===== src/rtl/sw_ctrl_pkg.sv =====
// Shared types and constants for the switch conditioning logic.
//   sw_state_t       : press-decoder FSM states
//   SW_DEBOUNCE_10MS : 10 ms of stable level at 12 MHz
//   SW_LONG_1S       : 1 s hold at 12 MHz
//   speed_step()     : next speed index with wrap at count-1
package sw_ctrl_pkg;

    typedef enum logic [2:0] {
        IDLE,
        DB_PRS,
        HELD,
        LONG,
        DB_REL
    } sw_state_t;

    localparam int unsigned SW_DEBOUNCE_10MS = 120_000;
    localparam int unsigned SW_LONG_1S       = 12_000_000;

    // Advance a 2-bit speed index, wrapping from count-1 back to 0.
    function automatic logic [1:0] speed_step(input logic [1:0] cur, input logic [1:0] last);
        return (cur == last) ? 2'd0 : cur + 2'd1;
    endfunction

endpackage


===== src/rtl/sync_2ff.sv =====
// Two-flop synchroniser for slow asynchronous board inputs.
//   clk   : destination clock
//   rst_n : asynchronous active-low reset, loads RST_VAL into both stages
//   d     : asynchronous input
//   q     : synchronised output (second stage)
module sync_2ff #(
    parameter int unsigned           WIDTH   = 1,
    parameter logic [WIDTH-1:0]      RST_VAL = '0
) (
    input  logic             clk,
    input  logic             rst_n,
    input  logic [WIDTH-1:0] d,
    output logic [WIDTH-1:0] q
);

    logic [WIDTH-1:0] meta;

    always_ff @(posedge clk or negedge rst_n) begin
        if (!rst_n) begin
            meta <= RST_VAL;
            q    <= RST_VAL;
        end else begin
            meta <= d;
            q    <= meta;
        end
    end

endmodule


===== src/rtl/sw_press_decoder.sv =====
// Tactile switch front end for the RGB PWM controller.
// Synchronises and debounces the raw active-low switch, classifies each press
// as short or long, and turns those into the run/pause flag and speed index.
//   clk         : 12 MHz board clock
//   rst_n       : asynchronous active-low reset
//   sw_n        : raw switch pin, active-low, asynchronous, bouncy
//   pressed     : debounced level, 1 while held
//   short_press : 1-cycle pulse on debounced release of a short press
//   long_press  : 1-cycle pulse when the hold reaches LONG_PRESS_CYCLES
//   run_en      : run/pause flag, toggled by short_press
//   speed_sel   : speed index, stepped by long_press, wraps at SPEED_COUNT-1
module sw_press_decoder
    import sw_ctrl_pkg::*;
#(
    parameter int unsigned DEBOUNCE_CYCLES   = SW_DEBOUNCE_10MS,
    parameter int unsigned LONG_PRESS_CYCLES = SW_LONG_1S,
    parameter int unsigned SPEED_COUNT       = 4
) (
    input  logic       clk,
    input  logic       rst_n,
    input  logic       sw_n,
    output logic       pressed,
    output logic       short_press,
    output logic       long_press,
    output logic       run_en,
    output logic [1:0] speed_sel
);

    generate
        if (DEBOUNCE_CYCLES < 2) begin : g_bad_db
            $error("sw_press_decoder: DEBOUNCE_CYCLES must be >= 2");
        end
        if (LONG_PRESS_CYCLES <= DEBOUNCE_CYCLES) begin : g_bad_long
            $error("sw_press_decoder: LONG_PRESS_CYCLES must exceed DEBOUNCE_CYCLES");
        end
        if (SPEED_COUNT < 2 || SPEED_COUNT > 4) begin : g_bad_speed
            $error("sw_press_decoder: SPEED_COUNT must be in 2..4");
        end
    endgenerate

    localparam int unsigned DB_W   = $clog2(DEBOUNCE_CYCLES);
    localparam int unsigned HOLD_W = $clog2(LONG_PRESS_CYCLES);

    localparam logic [DB_W-1:0]   DB_LAST    = DB_W'(DEBOUNCE_CYCLES - 1);
    localparam logic [HOLD_W-1:0] HOLD_LAST  = HOLD_W'(LONG_PRESS_CYCLES - 1);
    localparam logic [1:0]        SPEED_LAST = 2'(SPEED_COUNT - 1);

    // Released level is 1, so the synchroniser comes out of reset idle.
    logic sw_s;

    sync_2ff #(
        .WIDTH   (1),
        .RST_VAL (1'b1)
    ) u_sync (
        .clk   (clk),
        .rst_n (rst_n),
        .d     (sw_n),
        .q     (sw_s)
    );

    sw_state_t         state_q,   state_d;
    logic [DB_W-1:0]   db_cnt_q,  db_cnt_d;
    logic [HOLD_W-1:0] hold_cnt_q, hold_cnt_d;
    logic              long_flag_q, long_flag_d;
    logic              pressed_d, short_d, long_d, run_en_d;
    logic [1:0]        speed_d;

    always_comb begin
        state_d     = state_q;
        db_cnt_d    = db_cnt_q;
        hold_cnt_d  = hold_cnt_q;
        long_flag_d = long_flag_q;
        pressed_d   = pressed;
        short_d     = 1'b0;
        long_d      = 1'b0;
        run_en_d    = run_en;
        speed_d     = speed_sel;

        case (state_q)
            IDLE: begin
                long_flag_d = 1'b0;
                if (!sw_s) begin
                    state_d  = DB_PRS;
                    db_cnt_d = '0;
                end
            end

            DB_PRS: begin
                if (sw_s) begin
                    state_d = IDLE;
                end else if (db_cnt_q == DB_LAST) begin
                    state_d    = HELD;
                    pressed_d  = 1'b1;
                    hold_cnt_d = '0;
                end else begin
                    db_cnt_d = db_cnt_q + 1'b1;
                end
            end

            HELD: begin
                // Reaching the limit beats a simultaneous release: the press
                // is long, and the release is picked up from LONG next cycle.
                // This branch also caps hold_cnt, so it never wraps.
                if (hold_cnt_q == HOLD_LAST) begin
                    state_d     = LONG;
                    long_d      = 1'b1;
                    long_flag_d = 1'b1;
                    speed_d     = speed_step(speed_sel, SPEED_LAST);
                end else if (sw_s) begin
                    state_d  = DB_REL;
                    db_cnt_d = '0;
                end else begin
                    hold_cnt_d = hold_cnt_q + 1'b1;
                end
            end

            LONG: begin
                if (sw_s) begin
                    state_d  = DB_REL;
                    db_cnt_d = '0;
                end
            end

            DB_REL: begin
                // hold_cnt is left untouched here so a release bounce does
                // not lose accumulated hold time.
                if (!sw_s) begin
                    state_d = long_flag_q ? LONG : HELD;
                end else if (db_cnt_q == DB_LAST) begin
                    state_d     = IDLE;
                    pressed_d   = 1'b0;
                    long_flag_d = 1'b0;
                    if (!long_flag_q) begin
                        short_d  = 1'b1;
                        run_en_d = ~run_en;
                    end
                end else begin
                    db_cnt_d = db_cnt_q + 1'b1;
                end
            end

            default: begin
                state_d = IDLE;
            end
        endcase
    end

    always_ff @(posedge clk or negedge rst_n) begin
        if (!rst_n) begin
            state_q     <= IDLE;
            db_cnt_q    <= '0;
            hold_cnt_q  <= '0;
            long_flag_q <= 1'b0;
            pressed     <= 1'b0;
            short_press <= 1'b0;
            long_press  <= 1'b0;
            run_en      <= 1'b1;
            speed_sel   <= 2'd0;
        end else begin
            state_q     <= state_d;
            db_cnt_q    <= db_cnt_d;
            hold_cnt_q  <= hold_cnt_d;
            long_flag_q <= long_flag_d;
            pressed     <= pressed_d;
            short_press <= short_d;
            long_press  <= long_d;
            run_en      <= run_en_d;
            speed_sel   <= speed_d;
        end
    end

endmodule


===== config.mk =====
export PLATFORM = ihp-sg13g2
export DESIGN_NAME = sw_press_decoder
export DESIGN_NICKNAME = d
export VERILOG_FILES = /design/src/rtl/sw_ctrl_pkg.sv /design/src/rtl/sync_2ff.sv /design/src/rtl/sw_press_decoder.sv
export SDC_FILE = /design/constraint.sdc
export NUM_CORES = 1
export LEC_CHECK = 0
export BUFFER_PORTS_ARGS = -buffer_cell sg13g2_buf_2
export CORE_UTILIZATION = 60
export DETAILED_ROUTE_END_ITERATION = 6
export PLACE_DENSITY_LB_ADDON = 0.15
export SYNTH_ARGS = -nofsm -noshare
export SYNTH_HDL_FRONTEND = slang
export SYNTH_SLANG_ARGS = --single-unit

===== constraint.sdc =====
create_clock -name clk -period 2.05 [get_ports clk]
set_clock_uncertainty 0.1 [all_clocks]
set_input_delay 0.1025 -clock clk [delete_from_list [all_inputs] [get_ports clk]]
set_output_delay 0.1025 -clock clk [all_outputs]
set_load 0.01 [all_outputs]

# After elaboration in Yosys (flattened, before gate mapping)
# Cells that the tools add are included.
# word_totals
output_inout_bits	6
wordCells	80
reg_bits	53
# op_classes
add_sub_neg	3
eq_ne	17
muxes	35
bitwise_logic	2
reduce_logical	12
# ops
cell	n
$mux W17	6
$mux W24	4
$pmux W17 S5	1
$pmux W24 S2	1
$add A24 B1 Y24 const B	1
$eq A24 B24 Y1 const B	1
$mux W3	7
$add A17 B1 Y17 const B	1
$eq A17 B17 Y1 const B	1
$pmux W3 S5	1
$reduce_and A5 Y1	3
$ne A2 B2 Y1 const B	7
$mux W1	12
$reduce_and A4 Y1	2
$eq A3 B2 Y1 const B	2
$reduce_bool A5 Y1	1
$reduce_bool A2 Y1	2
$eq A3 B1 Y1 const B	1
$eq A3 B3 Y1 const B	1
$logic_not A3 Y1	1
$ne A3 B2 Y1 const B	1
$ne A3 B3 Y1 const B	1
$pmux W1 S3	1
$reduce_and A3 Y1	1
other kinds (8)	9

# Longest topological paths before layout
# Gate-level depths: netlist (run 1).
# logic_depth
word_depth	4
ltp_mapped	9
depth_no_buf	6

# Cells and area by module
# Synthesis (run 1) repeated with hierarchy kept, for this count alone.
# unflattened
cells_unflattened	360
hier_area_um2	5464.6
# by_module_without_submodules
mod	instances	cells_per_inst	seq_area_each_um2	area_each_um2
sw_press_decoder	1	356	2498.4	5352.1
sync_2ff	1	4	98.0	112.5

# Worst setup path before layout (run 1)
# OpenSTA, ideal clock, no wires.
# synth_path
path_type	register to register
startpoint	register db_cnt_q[0]
endpoint	register db_cnt_q[3]
stages_incl_launch_ff	8
slack_ps	659
t_arrival_ps	1174
synth_period_minus_slack_ps	1391
setup_time_ps	117
cell_sequence	dfrbpq_1 nand3_1 nor4_2 a21oi_1 a22oi_1 and2_1 buf_8 a21o_1
# synth_via
elab_chain_cells	4
elab_cells_between_ends	6
cone_classes	1 x add/sub; 1 x eq/ne; 4 x mux
# synth_rtl
item	line	rtl
start, declared	sw_press_decoder.sv:62	logic [DB_W-1:0] db_cnt_q, db_cnt_d;
start signal, assigned	sw_press_decoder.sv:161	db_cnt_q <= db_cnt_d;
$add A17 B1 Y17 / $eq A17 B17 Y1 (equally long branches)	--	
$mux W17 (*)	sw_press_decoder.sv:91, sw_press_decoder.sv:129	
$mux W17, on equally long branches	sw_press_decoder.sv:127, sw_press_decoder.sv:89	
$pmux W17 S5 (*)	sw_press_decoder.sv:79	case (state_q)
# Every way passes the cells marked *; elsewhere a longest branch is shown, timed or not. The select of a mux whose other input is x is not followed.
# A chain may end at the register's enable or synchronous reset.

# Worst setup path after layout (run 1)
# layout_path
startpoint	register db_cnt_q[0]
endpoint	register hold_cnt_q[13]
# layout_via
elab_chain_cells	3
# layout_rtl
item	line	rtl
$eq A17 B17 Y1	sw_press_decoder.sv:91	end else if (db_cnt_q == DB_LAST) begin
$ne A2 B2 Y1 (no source line)	--	
$reduce_and A5 Y1 (no source line)	--	
end signal, assigned	sw_press_decoder.sv:162	hold_cnt_q <= hold_cnt_d;
end, declared	sw_press_decoder.sv:63	logic [HOLD_W-1:0] hold_cnt_q, hold_cnt_d;
# Every way passes these cells.

==> results.md, run 1 <==
* Outcome: completed
* Ant diodes at 0
* Most common cell in the netlist: dfrbpq_1
* Yosys top cell by area: dfrbpq_1
* Gr usage total at 7.67%
* Mapped cell area at between 0.005 and 0.006 mm2
* # fillers at 436
* Die H at ~130 um
* Static Leakage at 202 nW
* Period utilization at 84.1%
* Reg2reg start: db_cnt_q[0]
* Core area at 0.00849 mm2
* Non-filler cells, final at 363
* Final wirelength at 8600 um
* Maximum vdd drop at 4.83 mV
* Num ports at 9
* Top delay family on crit path: simple AND/OR/NAND/NOR gates
* Placed Cells at 350
* Cell variety after synth at 33
* CTS Root Cell: buf_4
* Pwr dens at around 380 mW/mm2
* Post-route ant nets at 0
* Synth top area share at 49.0%
* Cell depth of the worst flop-to-flop path at 6
* Tmin final at 1.72 ns
* Die X at 129 um
* CP max-delay cell: nand4_1
* Footprint of the multi-input gates at 0.00249 mm2
* PortBufs at 8
* Max-fanout violation count at 0
* Setup TNS at 0 ns
* Vias in the first global route at 2455
* Max Slew Vio Count at 0
* Yosys warns at 1
* Syn Nets at around 340
* Count of clock tree sinks at 53
* Vias at 2431
* Die Area at approximately 0.017 mm2
* Hpwl dp at 6430 um
* Via/cell ratio at about 6.7
* DRT iter0 DRCs at 152
* Gpl congestion at 0.456
* Worst-margin pin slew at 0.326 ns
* Crit Path Max Fanout at 8
* Clock Pin Slew Worst Setup and Hold Paths at 0.05 ns
* Top_reg_cell synth: dfrbpq_1
* Final Hold Viols at 0
* Yosys reg bits at 53
* Fmax at 580 MHz
* Mapped Cells at 332
* Crit. End Element: flip-flop
* Avg Inst Size Synth at 15.9 um2
* Most used cell, CP: nor2_1
* Worst hold path type: in2async
* Htree depth at 3
* Worst Path Buf+Inv at 1
* Nets at 365
* Wire per inst at 23.7 um
* Largest net degree at the start of global routing at 9
* Num tapcells at 0
* Clock tree buffer depth at 2
* Share of layout cells above drive strength 1 at 7.99%
* Clock Latency Late Sink at around 0.24 ns
* TritonCTS buffer count at 9
* Worst path required time at slightly above 2 ns
* Delay of the slowest critical-path stage at 0.28 ns
* Syn-to-layout area delta at 5.31%
* Reg-to-Reg End: hold_cnt_q[13]
* FF-to-FF setup slack at roughly 0.33 ns
* Initial antenna violation count at 0
* Max-slew headroom at 87.0%
* Final setup fails at 0
* Main area contributors after synthesis: dfrbpq_1 (49%), nand3_1 (5.5%), nor2_1 (5.2%)
* Cells along the critical path: nand3_1 > nor2_1 > nand4_1 > nor2_2 > buf_1 > nor2_1
* Register area at 0.00260 mm2
* Starting density of the core at 62.4%
* Drc violations at 0
* GR Overflow Total at 0
* TritonCTS clock tree: done
* Most instantiated cells after synthesis: dfrbpq_1 (53), nor2_1 (38), nand3_1 (32)
* Cell Rows at 24
* Sequential share of the synthesized area at 49.0%
* Startpoint Class: flip-flop
* Global-route wire length before repair at 14200 um
* Unrepaired setup endpoints after global routing: no
* Number of max-cap violations at 0
* WS Path Type: reg2reg
* Critical Path AT at 1.74 ns
* Initial DRT Pass Iterations at 4
## worst register-to-register path: cells and delay by family (launching register included)
| family | cells | stage delay [ns] |
|---|---|---|
| buf+inv | 1 | 0.23 |
| simple gates | 5 | 1.03 |
| flops | 1 | 0.24 |
## stage by stage
stage               power (W)  area, um2  hold slack (ns)  setup WS [ns]  utilization (%)
finish                0.00209       5580           0.0211          0.326             65.7
detailed placement    0.00172       5410           0.0855          0.347             63.7
floorplan             0.00166       5290           0.0533          0.659                -
global route          0.00216       5580           0.0114          0.191             65.7
global placement      0.00171       5410           0.0845          0.405             63.7
CTS                   0.00210       5580           0.0240          0.334             65.7
## cells in the final DEF (no fill, tap or decap), drive strengths merged, types with 7 or more instances in the layout
master	synthesis	routed
dfrbpq	53	53
nor2	40	40
buf	10	37
nand3	32	32
nand2	31	31
o21ai	28	28
inv	20	23
a21oi	14	14
nor4	13	13
nand2b	12	12
a22oi	10	10
xor2	10	10
nand4	9	9
xnor2	8	8
a21o	7	7
## timing repair
action / CTS / global route
hold buffers: 1 / 0
resized for setup: 0 / 0
setup buffers: 0 / 0
hold endpoints to repair: 1 / 0
## layout make-up
class / instances / share of cell area, %
flip-flops and latches: 53 / 46.6
clock inverters: 3 / 0.293
inverters: 20 / 1.95
clock buffers: 9 / 2.34
multi-input cells: 249 / 44.6
repair buffers: 29 / 4.20
## power by group
part           internal, W  switching (W)  total (W)
sequential         0.00146      0.0000363    0.00150
combinational    0.0000788       0.000129   0.000208
clock             0.000166       0.000223   0.000390
## cell families after synthesis
logic type	synth area share, %
flip-flops	49.0
buffers and inverters	3.94
multiplexers	1.03
XOR/XNOR	4.94
AO/OA/AOI/OAI	11.6
AND/OR/NAND/NOR	29.5
## worst max-delay path by stage
stage | from | slack [ns] | to | cells past startpoint
after floorplan | db_cnt_q[0] | 0.66 | db_cnt_q[3] | 7
after global placement | db_cnt_q[0] | 0.40 | hold_cnt_q[14] | 6
after detailed placement | db_cnt_q[0] | 0.35 | hold_cnt_q[13] | 6
after CTS | db_cnt_q[0] | 0.33 | hold_cnt_q[13] | 6
after global routing | db_cnt_q[0] | 0.19 | hold_cnt_q[10] | 6
final | db_cnt_q[0] | 0.33 | hold_cnt_q[13] | 6
## layer usage
metal,part of all wire (%),wire (um),track usage [%]
Metal2,51,4420,19.0
Metal5,0,0,0
Metal3,47,4020,12.5
Metal4,1.9,162,0
## registers in the layout, indices dropped and copies added (netlist names)
signal	flops
db_cnt_q	17
hold_cnt_q	24
long_flag_q	1
long_press	1
pressed	1
run_en	1
short_press	1
speed_sel	2
state_q	3
u_sync.meta	1
u_sync.q	1
(Power assumes the default switching activity.)
==> run 2, diff against run 1 <==
clock period = 1.8 ns   (was 2.05 ns; I/O delays follow)
==> run 2 against run 1 <==
  * Fmax rose by 7.2%
  * Flip-flop and latch count did not move
  * Critical path depth unchanged
  * Hold slack better by 0.078 ns
  * Utilization increased by 0.66 points
  * Setup slack worse by 0.13 ns
  * Global-route usage fell by 0.14 points
  * Non-clock buffer count increased by 5
  * Combinational power is 15% higher
  * Critical path type unchanged
  * Largest cell class unchanged
  * Highest routed layer unchanged
==> results.md, run 2 (synthesized netlist as in run 1, its figures left out) <==
* Clock Pin Slew Worst Setup and Hold Paths at 0.05 ns
* Non-filler cells, final at 368
* Nets at 370
* Core area at 0.00849 mm2
* Cell area after placement at 0.00544 mm2
* Max-slew headroom at 85.1%
* Vias at 2378
* Max-fanout violation count at 0
* Die H at 129 um
* Worst hold path type: reg2reg
* FF-to-FF setup slack at 0.19 ns
* CTS Root Cell: buf_4
* Global-route wire length before repair at ~14000 um
* Wire per inst at 22.9 um
* Share of layout cells above drive strength 1 at 8.70%
* DRT iter0 DRCs at 157
* PortBufs at 8
* Final setup fails at 0
* Htree depth at 3
* Placed Cells at 353
* Most frequent cells in the layout: dfrbpq_1 (53), nor2_1 (38), nand3_1 (32)
* Via/cell ratio at ~6.5
* Max reg flops at 24
* TritonCTS buffer count at 9
* Hpwl dp at 6360 um
* Post-route cell area at 0.00563 mm2
* Gr usage total at 7.53%
* Outcome: completed
* TritonCTS clock tree: done
* # fillers at 416
* Static Leakage at 202 nW
* Startpoint Class: flip-flop
* Cells along the critical path: nand3_1 > or4_1 > nor4_1 > nand4_1 > xor2_1 > nor2_1
* Metal2 wire length at 4490 um
* Worst-margin pin slew at 0.374 ns
* Pwr Total at 0.00239 W
* Cell Rows at 24
* Die X at 129 um
* Delay of the slowest critical-path stage at 0.33 ns
* Starting density of the core at 62.4%
* Fmax at 622 MHz
* Largest net degree at the start of global routing at 9
* Final wirelength at 8450 um
* WL Metal3 at 3880 um
* Commonest non-fill, non-tap cell in the layout: dfrbpq_1
* Period utilization at about nine tenths
* Initial antenna violation count at 0
* Tmin final at 1.61 ns
* Metal4 WL at 85 um
* Die Area at 0.0166 mm2
* Reg2reg start: hold_cnt_q[2]
* GR Overflow Total at 0
* Syn-to-layout area delta at 6.37%
* Post-route ant nets at 0
* Final Hold Viols at 0
* Number of max-cap violations at 0
* Maximum vdd drop at 4.53 mV
* Worst path required time at 1.82 ns
* Num tapcells at 0
* Max Slew Vio Count at 0
* Vias in the first global route at ~2400
* CTS resizes at 0
* Critical Path AT at 1.62 ns
* Num ports at 9
* Initial DRT Pass Iterations at 4
* Setup crit end: hold_cnt_q[23]
* Unrepaired setup endpoints after global routing: no
* Critical Path Start: hold_cnt_q[2]
* Ant diodes at 0
* Setup TNS at 0 ns
* Crit Path Max Fanout at 5
* Crit. End Element: flip-flop
* Pwr dens at around 420 mW/mm2
* Count of clock tree sinks at 53
* Top flop regs: hold_cnt_q (24), db_cnt_q (17), state_q (3)
* CP max-delay cell: nor4_1
* Drc violations at 0
* Cell depth of the worst flop-to-flop path at 6
* Clock Latency Late Sink at 0.23 ns
* Clock tree buffer depth at 2
* Gpl congestion at 0.449
* WS Path Type: reg2reg
* Most flop-heavy register: hold_cnt_q
* Reg-to-Reg End: hold_cnt_q[23]
==> run 2: cell types whose count changed in the layout (fill, tap and decap cells not counted) <==
cell,change
buf_4,+1
dlygate4sd3_1,+1
buf_2,+2
buf_1,+1
==> run 2: repair_timing <==
action,in CTS,in global routing
hold endpoints to repair,1,5
hold buffers,1,1
endpoints found under the setup margin,0,19
setup buffers,0,1
==> run 2: how the worst min path moves through the flow <==
stage | from | endpoint | slack, ns | cells past startpoint
floorplan | sw_n | u_sync.meta | 0.04 | 1
global placement | u_sync.meta | u_sync.q | 0.09 | 0
detailed placement | u_sync.meta | u_sync.q | 0.09 | 0
CTS | rst_n | db_cnt_q[8] | 0.008 | 1
global route | u_sync.meta | u_sync.q | 0.11 | 0
finish | u_sync.meta | u_sync.q | 0.1 | 0
==> run 2: layout make-up <==
class / instances / area, um2 / area share, %
Inverter: 20 / 109 / 1.93
Clock buffer: 9 / 131 / 2.32
Clock inverter: 3 / 16.3 / 0.290
Multi-Input combinational cell: 249 / 2490 / 44.2
Sequential cell: 53 / 2600 / 46.1
Timing Repair Buffer: 34 / 290 / 5.15
==> run 2: through the flow <==
stage | utilization (%) | setup WS [ns] | hold slack, ns
global placement | 64.0 | 0.113 | 0.0863
detailed placement | 64.0 | 0.0932 | 0.0880
CTS | 66.0 | 0.0839 | 0.00803
floorplan | - | 0.409 | 0.0408
finish | 66.3 | 0.192 | 0.0995
global route | 66.3 | 0.0430 | 0.108
==> run 2: where the power goes <==
part / switching, W / internal, W / total [W]
logic: 0.000148 / 0.0000913 / 0.000240
registers: 0.0000409 / 0.00166 / 0.00170
clock network: 0.000253 / 0.000190 / 0.000443
total: 0.000443 / 0.00194 / 0.00238
==> run 2: layer usage <==
layer	vias to the layer above	global-route usage [%]	share of wire [%]
Metal5	-	0	0
Metal3	26	12.2	46
Metal2	1075	18.6	53
Metal4	0	0	1.0
Metal1	1277	-	-
==> run 2: worst max-delay path, delay by kind of cell, from the launching register on <==
family	cells	cell delay, ns
XOR/XNOR	1	0.13
AND/OR/NAND/NOR	5	1.04
flip-flops	1	0.23
==> run 3, diff against run 2 <==
CORE_UTILIZATION = 35   (was 60)
==> run 3 against run 2 <==
  * Clock power is essentially flat
  * Final cell count up 0.54%
  * Critical path depth stayed put
  * Utilization decreased by 28 points
  * Final area grew 0.23%
  * Hold slack worse by 0.0046 ns
  * Via count grew 0.42%
  * Flip-flop and latch count did not move
  * Wire length is 3.7% higher
  * Register-to-register slack worse by 0.02 ns
  * Setup slack lost 0.018 ns
  * Critical path type unchanged
  * Largest power group unchanged
  * Highest routed layer unchanged
==> results.md, run 3 (synthesized netlist as in run 1, its figures left out) <==
* Vias in the first global route at 2490
* Num ports at 9
* Via/cell ratio at 6.45
* Largest net degree at the start of global routing at 9
* Most flop-heavy register: hold_cnt_q
* Commonest non-fill, non-tap cell in the layout: dfrbpq_1
* Clock Latency Late Sink at 0.24 ns
* Max Slew Vio Count at 0
* CTS Root Cell: buf_4
* Syn-to-layout area delta at 6.61%
* Vias at 2388
* Die H at 158 um
* Crit. End Element: flip-flop
* Worst hold path type: reg2reg
* Pwr dens at 423 mW/mm2
* Pwr Total at ~0.0024 W
* Nets at 372
* Worst path required time at 1.82 ns
* Cell Rows at 32
* Startpoint Class: flip-flop
* TritonCTS buffer count at 9
* DRT iter0 DRCs at 148
* Final wirelength at 8760 um
* Crit Path Max Fanout at 7
* Die X at 158 um
* CP max-delay cell: nand3_1
* Delay of the slowest critical-path stage at 0.24 ns
* Wire per inst at 23.7 um
* Htree depth at 3
* Hpwl dp at 6480 um
* Tmin final at 1.63 ns
* Non-filler cells, final at 370
* Top flop regs: hold_cnt_q (24), db_cnt_q (17), state_q (3)
* Final setup margin at 0.175 ns
* TritonCTS clock tree: done
* Static Leakage at just under 600 nW
* Num tapcells at 0
* Number of max-cap violations at 0
* Period utilization at roughly 90%
* Metal4 WL at 150 um
* Global-route wire length before repair at 14800 um
* Critical Path AT at 1.64 ns
* Max reg flops at 24
* Core area at 0.0148 mm2
* Cells along the critical path: nand3_1 > nor4_2 > a21oi_1 > a22oi_1 > and2_1 > a21o_1
* Gpl congestion at 0.449
* WS Path Type: reg2reg
* Initial DRT Pass Iterations at 4
* Setup TNS at 0 ns
* Post-route ant nets at 0
* Placement Setup Slack at 0.164 ns
* Final setup fails at 0
* Unrepaired setup endpoints after global routing: no
* Count of clock tree sinks at between 50 and 60
* Metal2 wire length at around 4400 um
* WL Metal3 at 4190 um
* Worst-margin pin slew at approximately 0.34 ns
* Initial antenna violation count at 0
* Share of layout cells above drive strength 1 at a little under a tenth
* Most frequent cells in the layout: dfrbpq_1 (53), nor2_1 (38), nand3_1 (32)
* Ant diodes at 0
* Drc violations at 0
* Clock Pin Slew Worst Setup and Hold Paths at roughly 0.050 ns
* Final Hold Viols at 0
* Fmax at 615 MHz
* Gr usage total at between 5 and 6%
* Max-slew headroom at 86.6%
* Die Area at 0.0250 mm2
* Starting density of the core at a little over a third
* Clock tree buffer depth at 2
* CTS resizes at 0
* Max Used Layer: Metal4
* Outcome: completed
* Placed Cells at 356
* Max-fanout violation count at 0
* GR Overflow Total at 0
* PortBufs at 8
* Maximum vdd drop at approximately 7.7 mV
[run 3: changes by cell type in the layout (fill, tap and decap cells not counted)]
cell   change
buf_2      +3
buf_4      -1
[run 3: metal layers]
| metal | vias to the layer above | global-route usage (%) |
|---|---|---|
| Metal5 | - | 0 |
| Metal4 | 0 | 0 |
| Metal3 | 35 | 8.64 |
| Metal2 | 1071 | 12.5 |
| Metal1 | 1282 | - |
[run 3: cell type report]
class                           instances  area (um2)
Inverter                               20         109
Sequential cell                        53        2600
Timing Repair Buffer                   36         303
Fill cell                             948        9160
Clock buffer                            9         131
Clock inverter                          3        16.3
Multi-Input combinational cell        249        2490
[run 3: report_power, final]
part | internal (W) | switching [W]
logic | 0.0000940 | 0.000147
clock network | 0.000190 | 0.000253
registers | 0.00166 | 0.0000448
total | 0.00195 | 0.000444
[run 3: critical path, delay by kind of cell (launching register included)]
| family | cells | cell delay, ns |
|---|---|---|
| simple gates | 3 | 0.71 |
| compound gates | 3 | 0.46 |
| flops | 1 | 0.23 |
[run 3: timing repair]
action / 4_1_cts / 5_1_grt
endpoints found under the setup margin: 0 / 0
endpoints found under the hold margin: 4 / 0
setup buffers: 0 / 0
hold buffers: 2 / 0
[run 3: worst paths after layout]
kind | cells past startpoint | startpoint | slack [ns] | to
setup / recovery | 6 | db_cnt_q[0] | 0.17 | db_cnt_q[5]
hold / removal | 0 | u_sync.meta | 0.09 | u_sync.q
setup reg to reg | 6 | db_cnt_q[0] | 0.17 | db_cnt_q[5]
hold reg to reg | 0 | u_sync.meta | 0.09 | u_sync.q
max in group asynchronous | 5 | rst_n | 0.78 | hold_cnt_q[20]
min in group asynchronous | 2 | rst_n | 0.36 | hold_cnt_q[2]
[run 3: through the flow]
stage	cell area, um2	utilization (%)	hold WS, ns
2_1_floorplan	5290	-	0.0408
3_3_place_gp	5460	36.9	0.0870
3_5_place_dp	5460	36.9	0.0842
4_1_cts	5640	38.1	0.0958
5_1_grt	5640	38.1	0.100
6_report	5640	38.1	0.0950
